===== config.mk =====
export PLATFORM = ihp-sg13g2
export DESIGN_NAME = vote_input_debounce
export DESIGN_NICKNAME = d
export VERILOG_FILES = /design/src/rtl/vote_input_debounce_pkg.sv /design/src/rtl/vote_input_debounce_channel.sv /design/src/rtl/vote_input_debounce.sv
export SDC_FILE = /design/constraint.sdc
export NUM_CORES = 1
export LEC_CHECK = 0
export BUFFER_PORTS_ARGS = -buffer_cell sg13g2_buf_2
export CAP_MARGIN = 20
export CELL_PAD_IN_SITES_DETAIL_PLACEMENT = 1
export CELL_PAD_IN_SITES_GLOBAL_PLACEMENT = 2
export CORE_AREA = 20 20 98 101
export CTS_CLUSTER_DIAMETER = 60
export DETAILED_ROUTE_END_ITERATION = 8
export DIE_AREA = 0 0 118 121
export GPL_TIMING_DRIVEN = 1
export PLACE_DENSITY = 0.7
export SYNTH_ARGS = -nofsm -noshare
export SYNTH_HDL_FRONTEND = slang
export SYNTH_SLANG_ARGS = --single-unit

===== constraint.sdc =====
create_clock -name clk -period 2.7 [get_ports clk]
set_input_delay 0.27 -clock clk [delete_from_list [all_inputs] [get_ports clk]]
set_output_delay 0.27 -clock clk [all_outputs]
set_load 0.005 [all_outputs]

===== src/rtl/vote_input_debounce_pkg.sv =====
// Shared types for the voter front end: the {x,y,z} vote word and the
// snapshot handshake states.
package vote_pkg;

    localparam int VOTE_W = 3;

    // Bit order is {x,y,z}: [2]=x, [1]=y, [0]=z
    typedef logic [VOTE_W-1:0] vote_t;

    typedef enum logic {
        SNAP_EMPTY,
        SNAP_FULL
    } snap_state_t;

endpackage


===== src/rtl/vote_input_debounce_channel.sv =====
// One switch channel: 2-FF synchroniser, mismatch counter and stable level.
// o_commit pulses for the single cycle in which a new level is accepted;
// o_next is the level the stable bit takes at the end of this cycle.
module debounce_channel #(
    parameter int   DEBOUNCE_CYCLES = 16,
    parameter logic RESET_BIT       = 1'b0
) (
    input  logic clk,
    input  logic rst_n,
    input  logic i_async,
    output logic o_level,
    output logic o_next,
    output logic o_commit,
    output logic o_busy
);

    localparam int CNT_W = $clog2(DEBOUNCE_CYCLES);
    localparam logic [CNT_W-1:0] CNT_LAST = CNT_W'(DEBOUNCE_CYCLES - 1);

    logic             r_sync1;
    logic             r_sync2;
    logic             r_stable;
    logic [CNT_W-1:0] r_cnt;
    logic             w_mismatch;
    logic             w_commit;

    assign w_mismatch = r_sync2 ^ r_stable;
    assign w_commit   = w_mismatch && (r_cnt == CNT_LAST);

    // Two-stage synchroniser; nothing downstream looks at i_async directly
    always_ff @(posedge clk or negedge rst_n) begin
        if (!rst_n) begin
            r_sync1 <= RESET_BIT;
            r_sync2 <= RESET_BIT;
        end else begin
            r_sync1 <= i_async;
            r_sync2 <= r_sync1;
        end
    end

    // Count consecutive mismatch cycles; accept the synced level on the last one
    always_ff @(posedge clk or negedge rst_n) begin
        if (!rst_n) begin
            r_cnt    <= '0;
            r_stable <= RESET_BIT;
        end else if (!w_mismatch) begin
            r_cnt <= '0;
        end else if (w_commit) begin
            r_cnt    <= '0;
            r_stable <= r_sync2;
        end else begin
            r_cnt <= r_cnt + CNT_W'(1);
        end
    end

    assign o_level  = r_stable;
    assign o_next   = w_commit ? r_sync2 : r_stable;
    assign o_commit = w_commit;
    assign o_busy   = |r_cnt;

endmodule


===== src/rtl/vote_input_debounce.sv =====
// Voter front end: three debounced switch channels feeding x/y/z, plus a
// one-deep valid/ready snapshot of every accepted change with a sticky
// overrun flag. Optional feature macro: EDGE_COUNT_EN adds commit_count[7:0].
module vote_input_debounce
    import vote_pkg::*;
#(
    parameter int    DEBOUNCE_CYCLES = 16,
    parameter vote_t RESET_VAL       = 3'b000
) (
    input  logic              clk,
    input  logic              rst_n,
    input  logic [VOTE_W-1:0] sw_in,
    output logic              x,
    output logic              y,
    output logic              z,
    output logic [VOTE_W-1:0] snap_data,
    output logic              snap_valid,
    input  logic              snap_ready,
    output logic              overrun,
    output logic              busy
`ifdef EDGE_COUNT_EN
    ,
    output logic [7:0]        commit_count
`endif
);

    vote_t       w_level;
    vote_t       w_next;
    vote_t       w_commit;
    vote_t       w_busy;
    logic        w_any_commit;
    snap_state_t r_state;
    vote_t       r_snap_data;
    logic        r_overrun;

    for (genvar g = 0; g < VOTE_W; g++) begin : g_chan
        debounce_channel #(
            .DEBOUNCE_CYCLES (DEBOUNCE_CYCLES),
            .RESET_BIT       (RESET_VAL[g])
        ) u_chan (
            .clk      (clk),
            .rst_n    (rst_n),
            .i_async  (sw_in[g]),
            .o_level  (w_level[g]),
            .o_next   (w_next[g]),
            .o_commit (w_commit[g]),
            .o_busy   (w_busy[g])
        );
    end

    // Simultaneous commits on several channels are a single event
    assign w_any_commit = |w_commit;

    // Snapshot holder: a commit with ready high is a pop and push in one cycle
    always_ff @(posedge clk or negedge rst_n) begin
        if (!rst_n) begin
            r_state     <= SNAP_EMPTY;
            r_snap_data <= RESET_VAL;
            r_overrun   <= 1'b0;
        end else begin
            case (r_state)
                SNAP_EMPTY: begin
                    if (w_any_commit) begin
                        r_snap_data <= w_next;
                        r_state     <= SNAP_FULL;
                    end
                end
                SNAP_FULL: begin
                    if (w_any_commit) begin
                        r_snap_data <= w_next;
                        if (!snap_ready) begin
                            r_overrun <= 1'b1;
                        end
                    end else if (snap_ready) begin
                        r_state <= SNAP_EMPTY;
                    end
                end
                default: r_state <= SNAP_EMPTY;
            endcase
        end
    end

`ifdef EDGE_COUNT_EN
    logic [7:0] r_commit_count;

    // Free-running count of commit events, wrapping at 8 bits
    always_ff @(posedge clk or negedge rst_n) begin
        if (!rst_n) begin
            r_commit_count <= '0;
        end else if (w_any_commit) begin
            r_commit_count <= r_commit_count + 8'd1;
        end
    end

    assign commit_count = r_commit_count;
`endif

    assign x          = w_level[2];
    assign y          = w_level[1];
    assign z          = w_level[0];
    assign snap_data  = r_snap_data;
    assign snap_valid = (r_state == SNAP_FULL);
    assign overrun    = r_overrun;
    assign busy       = |w_busy;

endmodule

Word-level counts from Yosys, hierarchy flattened
Index checks and enable logic that the tools add are counted.
Storage, ports and cells
  flip-flop bits (word level): 26
  input bits: 6
  logic and storage cells: 46
Cells by class
  $add $sub $neg: 3
  equal/unequal tests: 3
  mux-type cells: 14
  bitwise gates (word level): 5
  reductions and logical operators: 6
Operator list (number)
  $mux W4: 6
  $add A4 B1 Y4 const B: 3
  $eq A4 B4 Y1 const B: 3
  $reduce_or A12 Y1: 1
  $mux W1: 6
  $logic_and A1 B1 Y1: 3
  $mux W3: 1
  $reduce_and A3 Y1: 1
  $reduce_or A3 Y1: 1
  $xor A1 B1 Y1: 3
  $not A1 Y1: 2
  $pmux W1 S2: 1

Logic depth before layout (Yosys ltp)
Gate-level depths: netlist of run 1.
  depth in word-level cells: 5
  mapped depth: 5
  depth with buffers taken out: 4

By module
A second synthesis of run 1 with hierarchy kept.
Unflattened totals
  cell total of the unflattened synthesis: 80
  area, all modules: 1910.6 um2
Modules (own cells, without submodules)
  debounce_channel: times used 3, cells an instance 22, area each 517.1 um2
  vote_input_debounce: times used 1, cells an instance 14, area each 359.3 um2

Least setup slack after synthesis of run 1
Ideal clock, no wire load.
  path kind: flip-flop to flip-flop
  start: register g_chan[0].u_chan.r_cnt[0]
  end: register r_snap_data[2], in the netlist snap_data[2]
  setup time: 133 ps
  arrival: 748 ps
  data required time: 2567 ps
  path slack: 1820 ps
  stages on the path, launching flop included: 6
  buffers on the path: 1
  clock period less this slack: 880 ps
  cells stage by stage: dfrbpq_1 -> and4_1 -> buf_8 -> a22oi_1 -> a221oi_1 -> a221oi_1
Between the ends
  word-level cells in the longest chain between the ends: 3
RTL lines
  start: declaration: line vote_input_debounce_channel.sv:23  | logic [CNT_W-1:0] r_cnt;
  start signal: assignment: line vote_input_debounce_channel.sv:52  | r_cnt <= r_cnt + CNT_W'(1);
  $eq A4 B4 Y1: line vote_input_debounce_channel.sv:28  | assign w_commit = w_mismatch && (r_cnt == CNT_LAST);
  $logic_and A1 B1 Y1: line vote_input_debounce_channel.sv:28
  $reduce_or A3 Y1: line vote_input_debounce.sv:52  | assign w_any_commit = |w_commit;
  end signal: assignment: line vote_input_debounce.sv:64  | r_snap_data <= w_next;
  end signal: assignment: line vote_input_debounce.sv:70  | r_snap_data <= w_next;
  end: declaration: line vote_input_debounce.sv:33  | vote_t r_snap_data;
No other way between the ends.
A chain may end at the register's enable or synchronous reset.

Worst setup path after layout of run 1
  start: register g_chan[1].u_chan.r_cnt[0]
  end: output port busy
Between the ends
  word-level cells in the longest chain between the ends: 1
RTL lines
  start: declaration: line vote_input_debounce_channel.sv:23
  start signal: assignment: line vote_input_debounce_channel.sv:52
  $reduce_or A12 Y1: line vote_input_debounce.sv:104  | assign busy = |w_busy;
  end: declaration: line vote_input_debounce.sv:20  | output logic busy
No other way between the ends.

==> results of run 1 <==
-- final timing paths --
check | start | endpoint | slack, ps
setup / recovery | g_chan[1].u_chan.r_cnt[0]$_DFF_PN0_ | busy | 1620
hold / removal | sw_in[0] | g_chan[0].u_chan.r_sync1$_DFF_PN0_ | 160
setup reg to reg | g_chan[2].u_chan.r_cnt[0]$_DFF_PN0_ | snap_data[0]$_DFFE_PN0P_ | 1680
hold reg to reg | g_chan[1].u_chan.r_sync1$_DFF_PN0_ | g_chan[1].u_chan.r_sync2$_DFF_PN0_ | 190
max in group asynchronous | rst_n | g_chan[0].u_chan.r_cnt[1]$_DFF_PN0_ | 1910
min in group asynchronous | rst_n | g_chan[1].u_chan.r_sync2$_DFF_PN0_ | 300
-- per-stage QoR --
stage | util, % | std cells | hold slack, ps
2_1_floorplan | - | 92 | 183.6
3_3_place_gp | 36.48 | 107 | 184.6
5_1_grt | 37.90 | 114 | 146.3
4_1_cts | 37.90 | 114 | 152.0
3_5_place_dp | 36.48 | 107 | 185.8
6_report | 37.90 | 114 | 159.7
-- sequential cells by signal, summed over array words and instances (netlist names) --
name and flops:
g_chan.u_chan.o_level 3, g_chan.u_chan.r_cnt 12, overrun 1, g_chan.u_chan.r_sync1 3
g_chan.u_chan.r_sync2 3, snap_valid 1, snap_data 3
-- Yosys cell counts --
| master | count |
|---|---|
| and4_2 | 1 |
| dfrbpq_1 | 26 |
| a22oi_1 | 3 |
| mux2_2 | 1 |
| nor4_1 | 3 |
| nand2b_1 | 1 |
| buf_2 | 1 |
| a21oi_1 | 1 |
| or2_1 | 1 |
| nor2b_1 | 6 |
| mux2_1 | 2 |
| xnor2_1 | 6 |
| and4_1 | 2 |
| nand2_1 | 5 |
| nand3_1 | 5 |
| a221oi_1 | 6 |
| xor2_1 | 9 |
| buf_8 | 1 |
| nor2_1 | 12 |
-- layout make-up --
cell class / count / area [um2] / share of cell area [%]
Sequential cell: 26 / 1274 / 57.17
Multi-Input combinational cell: 64 / 722.1 / 32.41
Timing Repair Buffer: 17 / 148.8 / 6.678
Clock buffer: 5 / 72.58 / 3.257
Clock inverter: 2 / 10.89 / 0.4886
-- where the power goes --
group	switching, mW	internal [mW]
registers	0.0119	0.535
clock network	0.0818	0.0707
logic	0.0139	0.0137
-- per-layer routing --
metal   global-route usage [%]  wire length [um]
Metal5                       0                 0
Metal4                       0                22
Metal3                   5.379              1473
Metal2                   8.330              1672
-- cells by family (layout without fill, tap and decap cells) --
logic type,after synthesis,in the layout,share of synthesized area [%]
and+or+nand+nor,36,36,15.74
muxes,3,3,2.773
buffers and inverters,2,24,1.610
xor gates and xnor gates,15,15,10.73
DFF,26,26,62.79
AOI/OAI and AO/OA,10,10,6.345
==> out/qor.csv, run 1 <==
stage,metric,value,unit
clock_tree,root_buffer,buf_4,
global_route,grt_pass1_wl,5.104,mm
synthesis,yosysSeqAreaShare,62.79,%
timing,tightest_slew,234.7,ps
timing,drv_fanout,0,
synthesis,ys_top_cells_by_area,"dfrbpq_1 (63%), xor2_1 (6.4%), a221oi_1 (4.3%)",
synthesis,syn_nets,98,
clock_tree,clockBufferDepth,2,
synthesis,yosys_warnings,1,
cells_and_area,diodes,0,
timing,fin_tns_setup,0,ps
floorplanning,dieArea,14280,um2
synthesis,avgSynthCellArea,22.05,um2
drt,vias,746,
drt,via_per_inst,6.544,
timing,grt_setup_unrepaired,no,
floorplanning,rows,20,
synthesis,synth_seq_cells,26,
cells_and_area,final_common_cell,dfrbpq_1,
worst_setup_path,path_cells,nor4_1 -> nand3_1 -> buf_2,
worst_setup_path,criticalPathCategory,reg2out,
floorplanning,fp.dieW,118,um
power_and_ir_drop,power,726.8,uW
clock_tree,clk_latency,200,ps
clock_tree,cts.sinks,26,
timing,slew_headroom,90.64,%
timing,layout_setup_ws,1617,ps
worst_setup_path,critical-path-max-stage-delay,240,ps
cells_and_area,final_nets,120,
drt,finalWirelength,3.168,mm
clock_tree,clkTransAtPathRegs,50,ps
power_and_ir_drop,leakagePower,227.8,nW
global_route,antenna_found_initial,0,
worst_setup_path,worstPathMaxFanout,6,
worst_setup_path,cp-start-kind,register,
global_route,grt_max_degree,9,
cells_and_area,drive_above_1_share,18.42,%
timing,slew_violations,0,
cells_and_area,final_cell_mix,"dfrbpq_1 (26), buf_2 (14), nor2_1 (12)",
placement,io_buffers,14,
synthesis,yosys.area.top_type,dfrbpq_1,
cells_and_area,final_cell_area,2228,um2
worst_setup_path,path_depth,3,
global_route,grt_remaining_overflow,0,
synthesis,yosysUniqueCellTypes,19,
worst_setup_path,cpLargestDelayFamily,simple AND/OR/NAND/NOR gates,
placement,pre_cts_ws,1692,ps
timing,max_freq,0.9229,GHz
worst_setup_path,critPathCaptureType,output port,
clock_tree,h-tree-depth,2,
clock_tree,cts_resized,0,
worst_setup_path,required,2430,ps
placement,hpwl,2.371,mm
drt,drt_iter0_drc,38,
run_status,outcome,"complete, no violations",
cells_and_area,area_growth,9.839,%
floorplanning,placeableCoreArea,5879,um2
clock_tree,hold_buffers,0,
hold_path,holdPathStages,1,
timing,hold_viol,0,
drt,drcViolationCount,0,
floorplanning,die_y,121,um
floorplanning,tap_cells,0,
drt,wl_per_cell,27.79,um
floorplanning,initial_core_util,34.51,%
power_and_ir_drop,p_per_area,326.2,nW/um2
global_route,grt_pass1_vias,842,
worst_setup_path,rr_worst_depth,4,
power_and_ir_drop,irDropWorstVdd,1.810,mV
timing,final.min_clock_period,1084,ps
drt,drt_first_pass_iters,3,
timing,setup_viol,0,
worst_setup_path,cp.arrival,810,ps
timing,timing.final.crit_share,40.13,%
worst_setup_path,cp_slowest_cell,dfrbpq_1,
synthesis,yosys.area.top_type_share,62.79,%
floorplanning,io-pin-count,15,
placement,post_dp_cell_area,2145,um2
cells_and_area,fillers,402,
timing,finClkSkew,3.900,ps
synthesis,syn_area,2028,um2
synthesis,synth_cells,92,
clock_tree,cts_setup_buffers,0,
placement,gp_congestion,0.4676,
run,timing.max_cap.violations,0,
clock_tree,cts_tree,built,
hold_path,hold_path.class,in2reg,
drt,ant_nets,0,
global_route,gr-usage-all-layers,3.324,%
clock_tree,cts_made_buffers,5,
worst_setup_path,crit_buf_inv,1,
Note: power is estimated with default switching activity, not from simulation.
==> run 2: changes to the inputs <==
ABC_AREA = 1   (was default)
CORE_AREA = 20 20 95 98   (was 20 20 98 101)
DIE_AREA = 0 0 115 118   (was 0 0 118 121)
PLACE_DENSITY = 0.73   (was 0.7)
clock period = 1.13 ns   (was 2.7 ns; I/O delays follow)
==> out/qor.csv, run 2 <==
stage,metric,value,unit
clock_tree,clockBufferDepth,2,
cells_and_area,diodes,0,
synthesis,yosys_warnings,1,
clock_tree,cts_made_buffers,5,
global_route,grt_max_degree,9,
cells_and_area,final_nets,134,
timing,tightest_slew,227.9,ps
timing,final.min_clock_period,964.5,ps
placement,gp_congestion,0.4886,
synthesis,syn_area,1894,um2
worst_setup_path,critPathCaptureType,output port,
drt,vias,712,
global_route,antenna_found_initial,0,
power_and_ir_drop,p_per_area,780.9,nW/um2
timing,slew_headroom,90.91,%
synthesis,yosysMostFrequentCell,dfrbpq_1,
power_and_ir_drop,leakagePower,196.3,nW
power_and_ir_drop,irDropWorstVdd,3.411,mV
worst_setup_path,cp_slowest_cell,dfrbpq_1,
timing,finClkSkew,2.547,ps
run,timing.max_cap.violations,0,
drt,wl_per_cell,22.80,um
floorplanning,fp.dieW,115,um
timing,drv_fanout,0,
timing,setup_viol,0,
synthesis,yosys.area.top_type,dfrbpq_1,
clock_tree,cts_tree,built,
worst_setup_path,rr_worst_depth,5,
worst_setup_path,cp.arrival,850,ps
timing,hold_viol,0,
timing,grt_setup_unrepaired,no,
synthesis,yosysSeqAreaShare,67.24,%
cells_and_area,fillers,373,
placement,post_dp_cell_area,2050,um2
clock_tree,clk_latency,190,ps
worst_setup_path,critical-path-max-stage-delay,200,ps
cells_and_area,largest_register_ffs,12,
timing,fin_tns_setup,0,ps
run_status,outcome,"complete, no violations",
drt,finalWirelength,2.919,mm
cells_and_area,final_cell_area,2183,um2
cells_and_area,final_cell_mix,"dfrbpq_1 (26), nand2_1 (17), inv_1 (15)",
hold_path,hp-start,snap_ready,
worst_setup_path,path_cells,nor4_1 -> nand4_1 -> buf_2,
synthesis,avgSynthCellArea,18.94,um2
drt,drt_first_pass_iters,2,
cells_and_area,regMostFlops,g_chan.u_chan.r_cnt,
drt,drt_iter0_drc,14,
global_route,grt_pass1_vias,773,
timing,max_freq,1.037,GHz
worst_setup_path,critPathLaunch,g_chan[2].u_chan.r_cnt[1]$_DFF_PN0_,
drt,ant_nets,0,
synthesis,synth_cells,100,
hold_path,hold_path.class,in2reg,
synthesis,ys_top_cells_by_area,"dfrbpq_1 (67%), nand2_1 (6.5%), nor2_1 (5.4%)",
floorplanning,rows,19,
clock_tree,clkTransAtPathRegs,50,ps
drt,via_per_inst,5.563,
floorplanning,tap_cells,0,
floorplanning,placeableCoreArea,5343,um2
synthesis,yosys.area.top_type_share,67.24,%
timing,timing.final.crit_share,85.35,%
global_route,grt_pass1_wl,4.730,mm
floorplanning,dieArea,13570,um2
synthesis,yosysUniqueCellTypes,17,
drt,drcViolationCount,0,
synthesis,synthFlopType,dfrbpq_1,
synthesis,ys_top_cells_by_count,"dfrbpq_1 (26), nand2_1 (17), nor2_1 (14)",
placement,io_buffers,14,
clock_tree,h-tree-depth,2,
floorplanning,io-pin-count,15,
clock_tree,cts.sinks,26,
worst_setup_path,cp-start-kind,register,
timing,slew_violations,0,
global_route,gr-usage-all-layers,3.333,%
hold_path,holdPathStages,3,
worst_setup_path,required,1020,ps
placement,hpwl,2.219,mm
worst_setup_path,worstPathMaxFanout,4,
floorplanning,die_y,118,um
cells_and_area,final_common_cell,dfrbpq_1,
floorplanning,initial_core_util,35.45,%
cells_and_area,area_growth,15.23,%
global_route,grt_remaining_overflow,0,
worst_setup_path,criticalPathCategory,reg2out,
clock_tree,root_buffer,buf_4,
cells_and_area,drive_above_1_share,20.31,%
synthesis,syn_nets,106,
synthesis,synth_seq_cells,26,
worst_setup_path,r2r_start,g_chan[2].u_chan.r_sync2$_DFF_PN0_,
run 2: cell types whose count changed after synthesis, sizes merged, moves of 3 or more:
cell / previous run / this run
o21ai: 0 / 3
xor2: 9 / 2
xnor2: 6 / 1
nor3: 0 / 11
nand3: 5 / 2
a221oi: 6 / 0
mux2: 3 / 0
a22oi: 3 / 0
nand2: 5 / 19
inv: 0 / 13
and4: 3 / 0
nor2b: 6 / 3
run 2: worst paths after layout:
path	slack, ps	to
worst max-delay path	170	busy
min in group asynchronous	160	g_chan[1].u_chan.r_sync2$_DFF_PN0_
worst max register to register	180	snap_data[1]$_DFFE_PN0P_
max in group asynchronous	670	g_chan[2].u_chan.r_sync2$_DFF_PN0_
worst min-delay path	120	snap_valid$_DFF_PN0_
worst min register to register	200	g_chan[1].u_chan.r_sync2$_DFF_PN0_
run 2: area by class of cell:
cell class / instances / area, um2 / share of cell area [%]
clock buffer: 5 / 72.58 / 3.325
inverter: 13 / 70.76 / 3.242
clock inverter: 2 / 10.89 / 0.4988
timing repair buffer: 21 / 205.0 / 9.393
multi-input combinational: 61 / 549.8 / 25.19
sequential: 26 / 1274 / 58.35
run 2: report_power, final:
group / switching, mW / total, mW / internal (mW)
Combinational: 0.0330 / 0.0599 / 0.0269
Clock: 0.195 / 0.364 / 0.169
Sequential: 0.0135 / 1.28 / 1.27
run 2: metal layers:
| metal | wire length [um] | vias up | GRT usage [%] | share of wire [%] |
|---|---|---|---|---|
| Metal1 | - | 394 | - | - |
| Metal2 | 1505 | 315 | 7.748 | 52 |
| Metal3 | 1398 | 3 | 5.754 | 48 |
| Metal4 | 15 | 0 | 0 | 0.51 |
| Metal5 | 0 | - | 0 | 0 |
run 2: logic make-up after synthesis:
family	count (synthesis)	share of synthesized area, %
simple gates	55	25.29
compound gates	3	1.437
xor+xnor	3	2.299
buf+inv	13	3.736
flops	26	67.24
run 2: timing repair:
item | 4_1_cts | 5_1_grt
endpoints found under the hold margin | 3 | 0
resized for setup | 0 | 0
hold buffers | 3 | 0
setup buffers | 0 | 0
run 2: critical path: cells and delay by family (launching register included):
kind / cells / cell delay (ps)
flip-flops: 1 / 200
AND/OR/NAND/NOR: 2 / 340
buffers and inverters: 1 / 110
run 2: through the flow:
step | worst slack (ps) | power [mW] | util [%] | hold slack (ps) | std cells
2_1_floorplan | 351.2 | 1.321 | - | 145.2 | 100
3_3_place_gp | 267.2 | 1.349 | 38.37 | 185.1 | 118
3_5_place_dp | 198.8 | 1.352 | 38.37 | 186.1 | 118
4_1_cts | 126.4 | 1.725 | 40.85 | 114.8 | 128
5_1_grt | 52.93 | 1.770 | 40.85 | 115.7 | 128
6_report | 165.5 | 1.704 | 40.85 | 122.2 | 128
